### src/rtl/sprite_mixer.sv
// sprite_mixer: composites up to NSPR sprite pixels over a background through a
// per-sprite palette with a fixed 2-cycle latency, and accumulates pairwise collisions per frame.
module sprite_mixer #(
    parameter int NSPR      = 4,
    parameter int SPR_DATAW = 3,
    parameter int COLRW     = 12
) (
    input  logic                               clk,
    input  logic                               rst,
    input  logic                               frame,
    input  logic                               de,
    input  logic [NSPR-1:0]                    spr_drawing,
    input  logic [NSPR*SPR_DATAW-1:0]          spr_pix,
    input  logic [COLRW-1:0]                   bg_colr,
    input  logic                               pal_we,
    input  logic [$clog2(NSPR)+SPR_DATAW-1:0]  pal_addr,
    input  logic [COLRW-1:0]                   pal_wdata,
    output logic [COLRW-1:0]                   colr,
    output logic                               colr_de,
    output logic [NSPR*(NSPR-1)/2-1:0]         coll,
    output logic                               coll_valid
);
    localparam int SW    = $clog2(NSPR);
    localparam int AW    = SW + SPR_DATAW;
    localparam int NPAIR = NSPR * (NSPR - 1) / 2;

    logic [NSPR-1:0]      opaque;
    logic [NPAIR-1:0]     hits;
    logic [SW-1:0]        win_spr;
    logic [SPR_DATAW-1:0] win_pix;
    logic                 win_any;

    logic [COLRW-1:0]     pal_mem [2**AW];

    logic [COLRW-1:0]     pal_rd_d, pal_rd_q;
    logic [COLRW-1:0]     bg_d, bg_q;
    logic                 bg_sel_d, bg_sel_q;
    logic                 de1_d, de1_q;
    logic [COLRW-1:0]     colr_d, colr_q;
    logic                 colr_de_d, colr_de_q;
    logic [NPAIR-1:0]     acc_d, acc_q;
    logic [NPAIR-1:0]     coll_d, coll_q;
    logic                 coll_valid_d, coll_valid_q;

    for (genvar gi = 0; gi < NSPR; gi++) begin : g_opaque
        assign opaque[gi] = spr_drawing[gi] && (spr_pix[gi*SPR_DATAW +: SPR_DATAW] != '0);
    end

    // Pair (i,j), i<j, maps row-major onto hits[i*NSPR - i*(i+1)/2 + j-i-1].
    for (genvar gi = 0; gi < NSPR; gi++) begin : g_row
        for (genvar gj = gi + 1; gj < NSPR; gj++) begin : g_col
            assign hits[gi*NSPR - gi*(gi+1)/2 + gj - gi - 1] = de && opaque[gi] && opaque[gj];
        end
    end

    always_comb begin
        win_spr = '0;
        win_pix = '0;
        win_any = 1'b0;
        for (int i = NSPR - 1; i >= 0; i--) begin
            if (opaque[i]) begin
                win_spr = SW'(i);
                win_pix = spr_pix[i*SPR_DATAW +: SPR_DATAW];
                win_any = 1'b1;
            end
        end
    end

    always_ff @(posedge clk) begin
        if (pal_we) begin
            pal_mem[pal_addr] <= pal_wdata;
        end
    end

    // The palette address is captured on the stage-1 edge, so a write on that
    // same edge is not seen by this read (read-before-write).
    always_comb begin
        pal_rd_d     = pal_mem[{win_spr, win_pix}];
        bg_d         = bg_colr;
        bg_sel_d     = !win_any;
        de1_d        = de;
        colr_d       = de1_q ? (bg_sel_q ? bg_q : pal_rd_q) : '0;
        colr_de_d    = de1_q;
        acc_d        = frame ? '0 : (acc_q | hits);
        coll_d       = frame ? (acc_q | hits) : coll_q;
        coll_valid_d = frame;
    end

    always_ff @(posedge clk or negedge rst) begin
        if (!rst) begin
            pal_rd_q     <= '0;
            bg_q         <= '0;
            bg_sel_q     <= 1'b0;
            de1_q        <= 1'b0;
            colr_q       <= '0;
            colr_de_q    <= 1'b0;
            acc_q        <= '0;
            coll_q       <= '0;
            coll_valid_q <= 1'b0;
        end else begin
            pal_rd_q     <= pal_rd_d;
            bg_q         <= bg_d;
            bg_sel_q     <= bg_sel_d;
            de1_q        <= de1_d;
            colr_q       <= colr_d;
            colr_de_q    <= colr_de_d;
            acc_q        <= acc_d;
            coll_q       <= coll_d;
            coll_valid_q <= coll_valid_d;
        end
    end

    assign colr       = colr_q;
    assign colr_de    = colr_de_q;
    assign coll       = coll_q;
    assign coll_valid = coll_valid_q;

endmodule
### config.mk
export PLATFORM = ihp-sg13g2
export DESIGN_NAME = sprite_mixer
export DESIGN_NICKNAME = d
export VERILOG_FILES = /design/src/rtl/sprite_mixer.sv
export SDC_FILE = /design/constraint.sdc
export NUM_CORES = 1
export LEC_CHECK = 0
export BUFFER_PORTS_ARGS = -buffer_cell sg13g2_buf_2
export CAP_MARGIN = 20
export CORE_ASPECT_RATIO = 1.1
export CORE_MARGIN = 20
export CORE_UTILIZATION = 53
export CTS_CLUSTER_SIZE = 5
export DETAILED_ROUTE_END_ITERATION = 8
export HOLD_SLACK_MARGIN = 0.02
export PLACE_DENSITY = 0.84
export SLEW_MARGIN = 40
export SYNTH_ARGS = -nofsm -noshare
export SYNTH_HDL_FRONTEND = slang
export SYNTH_SLANG_ARGS = --single-unit
### constraint.sdc
create_clock -name clk -period 3.2 [get_ports clk]
set_input_delay 0.48 -clock clk [delete_from_list [all_inputs] [get_ports clk]]
set_output_delay 0.48 -clock clk [all_outputs]
set_load 0.03 [all_outputs]
# [After elaboration in Yosys (flattened, before gate mapping)]
# Memory sizes are Yosys's and may differ from the RTL's. A register that Yosys moved wholly into a read port is not among the register bits.
# Cells that the tools add are included.
[word_totals] register_bits=40 latch_bits=0 ramBits=384 romBits=0 in_bits=50 output_inout_bits=20 elab_cells=46 mem_count=1
[classes] add_sub_neg=0 multipliers=0 div=0 magnitude_cmp=0 n_eq_ne=0 shift=0 muxes=17 bitwise_logic=1 n_reduce_logical=19
[memory_table] name="pal_mem" depth=32 word_bits=12 rd=1 rd_clocked_by_memory_dff=1 wr=1 line_no="33" rtl="logic [COLRW-1:0] pal_mem [2**AW];"
[ops] cell="$mux W12" count=2
[ops] cell="$logic_and A1 B1 Y1" count=13
[ops] cell="$mux W3" count=4
[ops] cell="$reduce_bool A3 Y1" count=4
[ops] cell="$mux W2" count=4
[ops] cell="$mux W1" count=6
[ops] cell="$mux W6" count=1
[ops] cell="$or A6 B6 Y6" count=1
[ops] cell="$logic_not A1 Y1" count=2

# [Logic depth before layout (Yosys ltp)]
# Gate-level depths: netlist of run 1.
[depth] word_depth=7 ltp_mapped=14 ltp_nobuf=8

# [Least setup slack after synthesis of run 1]
# No wires, ideal clock.
[synth_timing] path_kind="input-to-reg" from="input port spr_pix[7]" to="register pal_rd_q[10], read port of pal_mem" setup_ps=120 t_arrival_ps=1791 t_required_ps=3080 slack_ps=1289 path_stages=13 path_buffers=5 cell_sequence="or3_1 buf_4 a21o_1 a221oi_1 buf_4 nor2_1 buf_4 buf_8 buf_8 mux2_1 o21ai_1 o21ai_1 and4_1"
[synth_via] elab_chain_cells=5 word_cells_on_any_way=8 cone_classes="mux: 6; reduce/logical: 2"
[synth_rtl] element="from (decl)" line_no="13" rtl="input logic [NSPR*SPR_DATAW-1:0] spr_pix,"
[synth_rtl] element="$reduce_bool A3 Y1" line_no="46" rtl="assign opaque[gi] = spr_drawing[gi] && (spr_pix[gi*SPR_DATAW +: SPR_DATAW] != '0);"
[synth_rtl] element="$logic_and A1 B1 Y1" line_no="46"
[synth_rtl] element="$mux W3 or $mux W2 (tied branches) (3 in series)" line_no="61" rtl="if (opaque[i]) begin"
[synth_rtl] element="to (decl)" line_no="35" rtl="logic [COLRW-1:0] pal_rd_d, pal_rd_q;"
# Parallel ways exist; a longest one is shown, timed or not.
# A chain may end at the register's enable or synchronous reset.

# [Final worst setup path of run 1]
[layout_timing] from="input port spr_pix[4]" to="register pal_rd_q[0], read port of pal_mem"
[layout_via] elab_chain_cells=4 word_cells_on_any_way=6 cone_classes="mux: 4; reduce/logical: 2"
[layout_rtl] element="$reduce_bool A3 Y1" line_no="46"
[layout_rtl] element="$logic_and A1 B1 Y1" line_no="46"
[layout_rtl] element="$mux W3 or $mux W2 (tied branches) (2 in series)" line_no="61"
# Parallel ways exist; a longest one is shown, timed or not.

==> results of run 1 <==
cell type report:
cell class	instances	area, um^2	share of cell area (%)
multi-input combinational	1077	14300	31.1
clock buffer	114	5130	11.2
clock inverter	1	5.44	0.0119
timing repair buffer	289	2250	4.92
inverter	5	27.2	0.0594
sequential	436	21400	46.6
tie	384	2790	6.08
stage by stage:
step / utilization (%) / hold slack, ps / setup slack [ps]
after detailed placement: 58.1 / 251 / 294
after CTS: 65.4 / 94.4 / 698
after global placement: 58.1 / 243 / 398
after floorplan: - / 208 / 1290
after global routing: 65.4 / 102 / 508
final: 65.4 / 159 / 597
flip-flops by register name (all words and copies together) (netlist names):
name,flops
coll,6
colr,12
pal_rd_q,12
acc_q,6
colr_de,1
colr_de_d,1
bg_sel_q,1
pal_mem,384
coll_valid,1
bg_q,12
layer usage:
metal	wire length [um]	GRT usage [%]	up-vias
Metal5	90	0	-
Metal4	6820	1.29	18
Metal3	36500	17.9	835
Metal2	39000	27.2	7231
Metal1	-	-	7250
how the worst min path moves through the flow:
stage,cells after the start,startpoint,endpoint
floorplan,0,colr_de_d,colr_de
global placement,0,colr_de_d,colr_de
detailed placement,0,colr_de_d,colr_de
CTS,1,bg_colr[6],bg_q[6]
global route,1,bg_colr[9],bg_q[9]
finish,1,bg_colr[6],bg_q[6]
cell families (layout without fill, tap and decap cells):
| logic type | after synthesis | in the layout | synth area share (%) |
|---|---|---|---|
| multiplexers | 492 | 492 | 23.7 |
| buffers and inverters | 200 | 409 | 5.34 |
| flip-flops | 436 | 436 | 56.7 |
| AO/OA/AOI/OAI | 271 | 271 | 6.65 |
| AND/OR/NAND/NOR | 314 | 314 | 7.55 |
| other | 1 | 384 | 0.0193 |
worst max-delay path: stages:
cell and delay (ps):
sg13g2_buf_2 80, sg13g2_nor3_2 170, sg13g2_o21ai_1 90, sg13g2_o21ai_1 580
sg13g2_buf_1 260, sg13g2_buf_1 190, sg13g2_buf_1 210, sg13g2_nand3_1 120
sg13g2_nand3_1 80, sg13g2_o21ai_1 100, sg13g2_o21ai_1 300, sg13g2_and4_1 230
power by group:
part | switching [uW] | total [uW] | internal (uW)
Combinational | 827 | 1640 | 817
Clock | 2030 | 7140 | 5110
Sequential | 404 | 9090 | 8680
Total | 3260 | 17900 | 14600
Yosys cell counts, types with 4 or more instances:
cell type / number
sg13g2_nor2_1: 47
sg13g2_mux2_1: 492
sg13g2_nand2b_1: 5
sg13g2_buf_1: 128
sg13g2_and4_1: 12
sg13g2_dfrbpq_1: 436
sg13g2_a22oi_1: 4
sg13g2_nand3_1: 194
sg13g2_buf_2: 32
sg13g2_o21ai_1: 245
sg13g2_nor2b_1: 5
sg13g2_inv_1: 5
sg13g2_a21oi_1: 14
sg13g2_a221oi_1: 5
sg13g2_buf_4: 14
sg13g2_buf_8: 18
sg13g2_nand2_1: 13
sg13g2_and2_1: 19
sg13g2_or2_1: 7
==> impl_summary.log, run 1 <==
INFO  metric result_of_the_run = complete, but fails checks
INFO  metric failing_checks = max-fanout violations
INFO  metric setup.worst_path.start_class = input pin
INFO  metric clkLatencyLatePin = slightly above 400 ps
INFO  metric synthesis.instances = between 1500 and 2000
INFO  metric count_of_vias_placed_by_the_detailed_router = between 15000 and 20000
INFO  metric report.final.slew_viol_count = 0
INFO  metric fp_rows = between 70 and 80
INFO  metric clkSinkCount = 436
INFO  metric drt.antenna.violating_nets = 0
INFO  metric final_cell_count_no_fill = 2306
INFO  metric ff2ff_setup_slack = approximately 2100 ps
INFO  metric sum_neg_setup_slack = 0 ps
INFO  metric cts_max_level = 4
INFO  metric detail_route.first_pass.iterations = 5
INFO  metric most-common-layout-cells = sg13g2_mux2_1 (492), sg13g2_dfrbpq_1 (436), sg13g2_tiehi (384), sg13g2_o21ai_1 (245), sg13g2_buf_1 (206)
INFO  metric layout_worst_path_cycle_share = between 80% and 90%
INFO  metric tapCellCount = 0
INFO  metric post_cts_resize_count = 0
INFO  metric critical_path.startpoint = spr_pix[4]
INFO  metric critical_path.endpoint_type = register
INFO  metric cts_tree = built
INFO  metric power.total = 17900 uW
INFO  metric synth_top_area_share = roughly 57%
INFO  metric synth-seq-area-share = 56.7%
INFO  metric fillers = roughly 3000
INFO  metric synth_cell_type_count = 27
INFO  metric area_growth_syn_to_layout = 21.7%
INFO  metric final_cell_area = between 0.04 and 0.05 mm^2
INFO  metric place_congestion = 0.527
INFO  metric place.detailed.instances = around 2200
INFO  metric critical_path.max_fanout = 8
INFO  metric min-delay-path-class = input pin to register
INFO  metric total_die_area = around 0.094 mm^2
INFO  metric max-slew-margin-rel = between 70 and 80%
INFO  metric worst_r2r_path_depth = 5
INFO  metric fp.dieW = around 300 um
INFO  metric wire_per_inst = 35.8 um
INFO  metric clock_tree_root_driver_cell = sg13g2_buf_8
INFO  metric layout.cells.most_common = sg13g2_mux2_1
INFO  metric final_hold_violation_count = 0
INFO  metric timing.clock.skew = approximately 6.5 ps
INFO  metric post-synth-top-area-cell = sg13g2_dfrbpq_1
INFO  metric worstPathRequired = 3490 ps
INFO  metric critical_path_arrival = a little under 3000 ps
INFO  metric dr.first_iter.drc_count = 1407
INFO  metric residual_drc = 0
INFO  metric hpwl = around 60000 um
INFO  metric gr-total-overflow = 0
INFO  metric core_area = 0.0701 mm^2
INFO  metric postCtsSetupRepairBufs = 0
INFO  metric setup_repair_after_global_routing_missed_its_margin = false
INFO  metric initial_antenna_violation_count = 0
INFO  metric detailed_place.area = between 0.04 and 0.05 mm^2
INFO  metric regToRegEndpoint = pal_rd_q[4]
INFO  metric first_global_vias = approximately 16000
INFO  metric syn_area_per_cell = roughly 22 um^2
INFO  metric final_number_of_setup_violating_endpoints = 0
INFO  metric global_route.usage.total = 11.4%
INFO  metric floorplan.die.height = about 320 um
INFO  metric hold_bufs_inserted_after_cts = 0
INFO  metric synth.yosys.warnings = 1
INFO  metric vdd.ir_drop.worst = ~4.4 mV
INFO  metric netlist_top_cells_area = sg13g2_dfrbpq_1 (57%), sg13g2_mux2_1 (24%), sg13g2_o21ai_1 (5.9%)
INFO  metric power_leakage = between 1.5 and 2 uW
INFO  metric cts.clk_slew.worst_paths = about 20 ps
INFO  metric postSynthRegisterBits = ~440
INFO  metric pwrdens = 390 mW/mm^2
INFO  metric layout_min_cycle_time = approximately 2600 ps
INFO  metric routed_wirelength = 82400 um
INFO  metric num-nets-final = 2348
INFO  metric grt_pass1_wl = 122000 um
INFO  metric placement.io_buffers = 69
INFO  metric viasPerCell = between 6 and 7
INFO  metric max_slew.worst_pin.slew = between 700 and 800 ps
INFO  metric drv_fanout = 1
INFO  metric max-clock-path-buffers = 3
INFO  metric final_layout_size_suffix_gt1_share = around 8.7%
INFO  metric path_class = input pin to register
INFO  metric floorplan.initialDensity = 53.7%
INFO  metric diodes = 0
INFO  metric achievable-frequency = between 0.3 and 0.4 GHz
INFO  metric crit-reg2reg-launch = pal_mem[31][4]
INFO  metric synth_top_flop_cell = sg13g2_dfrbpq_1
INFO  metric max_cap_violations = 0
INFO  metric synthesized_area = approximately 0.038 mm^2
INFO  metric top_level_ports = 70
INFO  metric timing.critical_path.to = pal_rd_q[0]
INFO  metric grt_max_degree = 17
INFO  metric cts_inserted_buffers = 105
(Power assumes the default switching activity.)
==> run 2, diff against run 1 <==
--- a/config.mk
+++ b/config.mk
@@ -13,7 +13,7 @@
 export CTS_CLUSTER_SIZE = 5
 export DETAILED_ROUTE_END_ITERATION = 8
 export HOLD_SLACK_MARGIN = 0.02
-export PLACE_DENSITY = 0.84
+export PLACE_DENSITY = 0.87
 export SLEW_MARGIN = 40
 export SYNTH_ARGS = -nofsm -noshare
 export SYNTH_HDL_FRONTEND = slang
==> constraint.sdc (replaced) <==
create_clock -name clk -period 2.1 [get_ports clk]
set_input_delay 0.315 -clock clk [delete_from_list [all_inputs] [get_ports clk]]
set_output_delay 0.315 -clock clk [all_outputs]
set_load 0.03 [all_outputs]
==> run 2 against run 1 <==
Compared with the run above:
- the flow still finishes with violations (max-fanout violations)
- sequential power increased by 52%
- total power increased by 53%
- critical path depth up 2
- sequential cell count unchanged
- combinational power is 63% higher
- core utilization increased by 2.0 points
- non-clock buffer count rose by 83
- register-to-register slack worse by 1100 ps
- count of clock-buffer cells in the layout stayed put
==> impl_summary.log, run 2 (same netlist as run 1, synthesis figures left out) <==
INFO  metric detail_route.first_pass.iterations = 5 (unchanged)
INFO  metric result_of_the_run = complete, but fails checks (unchanged)
INFO  metric hold_slack = 135 ps (was 159 ps)
INFO  metric grt_pass1_wl = 124000 um (was 122000 um)
INFO  metric vdd.ir_drop.worst = 7.56 mV (was 4.39 mV)
INFO  metric layout.cells.most_common = sg13g2_mux2_1 (unchanged)
INFO  metric layout_min_cycle_time = between 1500 and 2000 ps
INFO  metric top_level_ports = 70 (unchanged)
INFO  metric max_slew.worst_pin.slew = 510 ps (was 750 ps)
INFO  metric failing_checks = max-fanout violations (unchanged)
INFO  metric clock_tree_root_driver_cell = sg13g2_buf_8 (unchanged)
INFO  metric min-delay-path-class = input pin to register (unchanged)
INFO  metric fp_rows = 73 (unchanged)
INFO  metric largest_reg_flops = 384 (unchanged)
INFO  metric cts.clk_slew.worst_paths = 20 ps (about the same)
INFO  metric most-common-layout-cells = sg13g2_mux2_1 (492), sg13g2_dfrbpq_1 (436), sg13g2_tiehi (384), sg13g2_o21ai_1 (245), sg13g2_nand3_1 (194) (was sg13g2_mux2_1 (492), sg13g2_dfrbpq_1 (436), sg13g2_tiehi (384), sg13g2_o21ai_1 (245), sg13g2_buf_1 (206))
INFO  metric max-clock-path-buffers = 3 (unchanged)
INFO  metric largest_register_by_flop_count = pal_mem (unchanged)
INFO  metric floorplan.die.height = 320 um (unchanged)
INFO  metric area_growth_syn_to_layout = 25.4% (was 21.7%)
INFO  metric finalCoreUtilization = 67.4% (was 65.4%)
INFO  metric drt.antenna.violating_nets = 0 (unchanged)
INFO  metric place_worst_setup_slack = -238 ps (was 294 ps)
INFO  metric placement.io_buffers = 69 (unchanged)
INFO  metric fp.dieW = 294 um (unchanged)
INFO  metric cts_inserted_buffers = 105 (unchanged)
INFO  metric critical_path.endpoint_type = register (unchanged)
INFO  metric tapCellCount = 0 (unchanged)
INFO  metric setup_slack = 114 ps (was 597 ps)
INFO  metric routed_wirelength = 82300 um (was 82400 um)
INFO  metric setup_repair_after_global_routing_missed_its_margin = false (unchanged)
INFO  metric path_class = input pin to register (unchanged)
INFO  metric initial_antenna_violation_count = 0 (unchanged)
INFO  metric cts_max_level = 4 (unchanged)
INFO  metric drv_fanout = 1 (unchanged)
INFO  metric cts_tree = built (unchanged)
INFO  metric hpwl = 58200 um (was 60600 um)
INFO  metric setup.worst_path.start_class = input pin (unchanged)
INFO  metric place_congestion = 0.506 (was 0.527)
INFO  metric floorplan.initialDensity = 53.7% (unchanged)
INFO  metric residual_drc = 0 (unchanged)
INFO  metric metal2Wirelength = 41900 um (was 39000 um)
INFO  metric diodes = 0 (unchanged)
INFO  metric power.total = 27400 uW (was 17900 uW)
INFO  metric max-slew-margin-rel = 79.6% (was 70.1%)
INFO  metric final_hold_violation_count = 0 (unchanged)
INFO  metric report.final.slew_viol_count = 0 (unchanged)
INFO  metric gr-total-overflow = 0 (unchanged)
INFO  metric viasPerCell = 6.61 (was 6.65)
INFO  metric first_global_vias = 16155 (was 15651)
INFO  metric routed_length_on_metal3 = 34400 um (was 36500 um)
INFO  metric clkLatencyLatePin = 410 ps (about the same)
INFO  metric wire_per_inst = 34.5 um (was 35.8 um)
INFO  metric clkSinkCount = 436 (unchanged)
INFO  metric final_layout_size_suffix_gt1_share = 11.9% (was 8.67%)
INFO  metric critical_path.max_fanout = 7 (was 8)
INFO  metric total_die_area = 0.0940 mm^2 (unchanged)
INFO  metric grt_max_degree = 17 (unchanged)
INFO  metric postCtsSetupRepairBufs = 0 (unchanged)
INFO  metric count_of_vias_placed_by_the_detailed_router = 15789 (was 15334)
INFO  metric final_number_of_setup_violating_endpoints = 0 (unchanged)
INFO  metric global_route.usage.total = 11.4% (about the same)
INFO  metric dr.first_iter.drc_count = 1245 (was 1407)
INFO  metric hold_bufs_inserted_after_cts = 14 (was 0)
INFO  metric worstPathRequired = 2390 ps (was 3490 ps)
INFO  metric core_area = 0.0701 mm^2 (unchanged)
INFO  metric layout_worst_path_cycle_share = approximately 95%
INFO  metric critical_path_arrival = 2270 ps (was 2900 ps)
INFO  metric power_leakage = 1.87 uW (was 1.91 uW)
INFO  metric timing.clock.skew = 8.81 ps (was 6.50 ps)
INFO  metric post_cts_resize_count = 0 (unchanged)
INFO  metric pwrdens = 580 mW/mm^2 (was 390 mW/mm^2)
INFO  metric max_cap_violations = 0 (unchanged)
INFO  metric num-nets-final = 2431 (was 2348)
INFO  metric achievable-frequency = 0.503 GHz
INFO  metric wl_metal4 = 5980 um (was 6820 um)
## run 2: changes by cell type in the layout (fill, tap and decap cells not counted)
cell	delta
sg13g2_buf_4	+13
sg13g2_buf_2	+41
sg13g2_buf_8	+30
sg13g2_dlygate4sd3_1	+14
sg13g2_buf_1	-15
## run 2: routing by layer
layer   up-vias  share of wire (%)  global-route usage (%)
Metal2     7454                 51                    28.8
Metal1     7433                  -                       -
Metal5        -               0.10                       0
Metal4       12                7.3                   0.831
Metal3      890                 42                    17.0
## run 2: final timing paths
check	depth (start not counted)	slack [ps]	startpoint	endpoint
max	14	110	spr_pix[8]	pal_rd_q[11]
min	2	140	pal_wdata[3]	pal_mem[19][3]
max reg2reg	6	1050	pal_mem[20][7]	pal_rd_q[7]
min reg2reg	0	250	colr_de_d	colr_de
max in group asynchronous	4	1310	rst	acc_q[4]
min in group asynchronous	1	150	rst	bg_q[1]
## run 2: critical path, cell delays in order
cell             delay, ps
sg13g2_buf_2            70
sg13g2_or3_1           190
sg13g2_a21o_1          140
sg13g2_a221oi_1        210
sg13g2_buf_2           140
sg13g2_buf_1           100
sg13g2_buf_4           140
sg13g2_buf_1           180
sg13g2_buf_1           180
sg13g2_o21ai_1         100
sg13g2_nand3_1          70
sg13g2_o21ai_1          90
sg13g2_o21ai_1         170
sg13g2_and4_1          200
## run 2: layout make-up
cell class | instances | area (um^2)
Fill cell | 2828 | 22800
Sequential cell | 436 | 21400
Multi-Input combinational cell | 1077 | 14300
Clock buffer | 114 | 5130
Timing Repair Buffer | 372 | 3640
Tie cell | 384 | 2790
Inverter | 5 | 27.2
Clock inverter | 1 | 5.44
## run 2: per-stage QoR
stage                     std cells  setup TNS, ps  instance area, um^2
after floorplan                2097              0                40400
after global placement         2260          -1500                41900
after detailed placement       2260          -1880                41900
after CTS                      2389              0                47200
after global routing           2389              0                47200
final                          2389              0                47200
## run 2: power by group
part           internal, uW  total, uW  switching, uW
combinational          1380       2680           1300
clock                  7780      10900           3080
sequential            13200      13800            601
total                 22400      27400           4990
==> run 3, diff against run 2 <==
--- a/config.mk
+++ b/config.mk
@@ -14,6 +14,7 @@
 export DETAILED_ROUTE_END_ITERATION = 8
 export HOLD_SLACK_MARGIN = 0.02
 export PLACE_DENSITY = 0.87
+export REMOVE_ABC_BUFFERS = 1
 export SLEW_MARGIN = 40
 export SYNTH_ARGS = -nofsm -noshare
 export SYNTH_HDL_FRONTEND = slang
==> run 3 against run 2 <==
Compared with the run above:
- the run still ends with max-fanout violations unresolved
- sequential share of layout area increased by 0.089 points
- via count increased by 4.1%
- design area decreased by 0.20%
- worst hold slack improved by 7.3 ps
- setup slack got worse by 41 ps
- non-clock buffer count increased by 3
- critical path type unchanged
- critical endpoint is now pal_rd_q[6]
==> impl_summary.log, run 3 (same netlist as run 1, synthesis figures left out) <==
INFO  metric result_of_the_run = complete, but fails checks (unchanged)
INFO  metric failing_checks = max-fanout violations (unchanged)
INFO  metric count_of_vias_placed_by_the_detailed_router = 16444 (was 15789)
INFO  metric place_congestion = 0.524 (was 0.506)
INFO  metric max-slew-margin-rel = 78.2% (was 79.6%)
INFO  metric placement.io_buffers = 69 (unchanged)
INFO  metric wire_per_inst = 36.5 um (was 34.5 um)
INFO  metric critical_path.endpoint_type = register (unchanged)
INFO  metric num-nets-final = 2434 (was 2431)
INFO  metric timing.critical_path.to = pal_rd_q[6] (was pal_rd_q[11])
INFO  metric largest_reg_flops = 384 (unchanged)
INFO  metric cts_max_level = 4 (unchanged)
INFO  metric clkSinkCount = 436 (unchanged)
INFO  metric dr.first_iter.drc_count = 1379 (was 1245)
INFO  metric worstPathRequired = 2390 ps (about the same)
INFO  metric place.detailed.instances = 2262 (was 2260)
INFO  metric clock_tree_root_driver_cell = sg13g2_buf_8 (unchanged)
INFO  metric critical_path.startpoint = spr_pix[7] (was spr_pix[8])
INFO  metric tapCellCount = 0 (unchanged)
INFO  metric max_cap_violations = 0 (unchanged)
INFO  metric drt.antenna.violating_nets = 0 (unchanged)
INFO  metric min-delay-path-class = input pin to asynchronous set/reset pin (was input pin to register)
INFO  metric gr-total-overflow = 0 (unchanged)
INFO  metric final_hold_violation_count = 0 (unchanged)
INFO  metric routed_wirelength = 87400 um (was 82300 um)
INFO  metric initial_antenna_violation_count = 0 (unchanged)
INFO  metric viasPerCell = 6.87 (was 6.61)
INFO  metric global_route.usage.total = 12.1% (was 11.4%)
INFO  metric floorplan.initialDensity = 53.7% (unchanged)
INFO  metric final_layout_size_suffix_gt1_share = 11.7% (was 11.9%)
INFO  metric top_level_ports = 70 (unchanged)
INFO  metric layout_min_cycle_time = 2030 ps (was 1990 ps)
INFO  metric final_cell_count_no_fill = 2392 (was 2389)
INFO  metric diodes = 0 (unchanged)
INFO  metric cts_tree = built (unchanged)
INFO  metric finalCoreUtilization = 67.3% (was 67.4%)
INFO  metric critical_path.max_fanout = 8 (was 7)
INFO  metric layout.cells.most_common = sg13g2_mux2_1 (unchanged)
INFO  metric crit-reg2reg-launch = bg_sel_q (was pal_mem[20][7])
INFO  metric achievable-frequency = 0.493 GHz (was 0.503 GHz)
INFO  metric first_global_vias = 16323 (was 16155)
INFO  metric critical_path_arrival = 2320 ps (was 2270 ps)
INFO  metric detail_route.first_pass.iterations = 5 (unchanged)
INFO  metric final_number_of_setup_violating_endpoints = 0 (unchanged)
INFO  metric grt_pass1_wl = 130000 um (was 124000 um)
INFO  metric floorplan.die.height = 320 um (unchanged)
INFO  metric max-clock-path-buffers = 3 (unchanged)
INFO  metric area_growth_syn_to_layout = 25.2% (was 25.4%)
INFO  metric cts_inserted_buffers = 105 (unchanged)
INFO  metric timing.clock.skew = 17.3 ps (was 8.81 ps)
INFO  metric path_class = input pin to register (unchanged)
INFO  metric ff2ff_setup_slack = 1050 ps (about the same)
INFO  metric grt_max_degree = 17 (unchanged)
INFO  metric clkLatencyLatePin = 420 ps (was 410 ps)
INFO  metric regToRegEndpoint = colr[3] (was pal_rd_q[7])
INFO  metric pwrdens = 582 mW/mm^2 (was 580 mW/mm^2)
INFO  metric core_area = 0.0701 mm^2 (unchanged)
INFO  metric setup.worst_path.start_class = input pin (unchanged)
INFO  metric layout_worst_path_cycle_share = 96.5% (was 94.6%)
INFO  metric vdd.ir_drop.worst = 11.8 mV (was 7.56 mV)
INFO  metric max_slew.worst_pin.slew = 546 ps (was 510 ps)
INFO  metric fp_rows = 73 (unchanged)
INFO  metric report.final.slew_viol_count = 0 (unchanged)
INFO  metric most-common-layout-cells = sg13g2_mux2_1 (492), sg13g2_dfrbpq_1 (436), sg13g2_tiehi (384), sg13g2_o21ai_1 (245), sg13g2_buf_1 (198) (was sg13g2_mux2_1 (492), sg13g2_dfrbpq_1 (436), sg13g2_tiehi (384), sg13g2_o21ai_1 (245), sg13g2_nand3_1 (194))
INFO  metric cts.clk_slew.worst_paths = 20 ps (about the same)
INFO  metric largest_register_by_flop_count = pal_mem (unchanged)
INFO  metric hpwl = 58400 um (was 58200 um)
INFO  metric residual_drc = 0 (unchanged)
INFO  metric setup_repair_after_global_routing_missed_its_margin = false (unchanged)
INFO  metric power_leakage = 1.89 uW (was 1.87 uW)
INFO  metric sum_neg_setup_slack = 0 ps (unchanged)
INFO  metric total_die_area = 0.0940 mm^2 (unchanged)
INFO  metric fp.dieW = 294 um (unchanged)
INFO  metric worst_r2r_path_depth = 3 (was 6)
INFO  metric drv_fanout = 1 (unchanged)
## run 3: changes by cell type in the layout (fill, tap and decap cells not counted)
cell          delta
sg13g2_buf_1     +7
sg13g2_buf_2     +4
sg13g2_buf_4     -1
sg13g2_buf_8     -7
## run 3: report_power, final
group	switching, uW	internal (uW)
clock network	3110	7780
logic	1360	1370
registers	602	13200
## run 3: worst min path at each step
stage / startpoint / to / slack [ps] / cells after the start
2_1_floorplan: acc_q[0] / acc_q[0] / 270 / 2
6_report: rst / acc_q[0] / 140 / 1
3_3_place_gp: acc_q[5] / acc_q[5] / 290 / 2
3_5_place_dp: acc_q[5] / acc_q[5] / 290 / 2
4_1_cts: rst / bg_q[1] / 90 / 1
5_1_grt: rst / bg_q[1] / 80 / 1
## run 3: layout make-up
class	count	area, um^2
Inverter	5	27.2
Clock buffer	114	5130
Sequential cell	436	21400
Tie cell	384	2790
Multi-Input combinational cell	1077	14300
Fill cell	2718	22900
Timing Repair Buffer	375	3550
Clock inverter	1	5.44
## run 3: layer usage
layer | global-route usage, % | wire [um] | part of all wire, % | vias to the layer above
Metal1 | - | - | - | 7435
Metal2 | 31.4 | 43800 | 50 | 7811
Metal3 | 16.7 | 34300 | 39 | 1159
Metal4 | 1.73 | 9020 | 10 | 39
Metal5 | 0.0405 | 285 | 0.33 | -
## run 3: stage by stage
step	power, uW	setup slack, ps	hold WS (ps)	instance area [um^2]
detailed placement	16400	-318	291	41800
global route	28000	23.7	75.6	47100
CTS	27300	57.8	94.0	47100
finish	27400	72.5	142	47100
global placement	16200	-174	285	41700
floorplan	15500	-6000	269	38400
## run 3: timing repair
action / 4_1_cts / 5_1_grt
resized for setup: 0 / 1
endpoints found under the setup margin: 1 / 2
hold buffers: 14 / 0
pin swaps: 2 / 1
setup buffers: 1 / 0
gates cloned: 0 / 0
endpoints found under the hold margin: 14 / 0
## run 3: worst max-delay path, cell delays in order
cell             delay, ps
sg13g2_buf_2            70
sg13g2_or3_1           180
sg13g2_a21o_1          130
sg13g2_a221oi_1        140
sg13g2_buf_2           130
sg13g2_buf_1           120
sg13g2_buf_8           100
sg13g2_buf_2           130
sg13g2_buf_2           130
sg13g2_buf_2           160
sg13g2_o21ai_1         120
sg13g2_nand3_1          80
sg13g2_o21ai_1         100
sg13g2_o21ai_1         220
sg13g2_and4_1          200
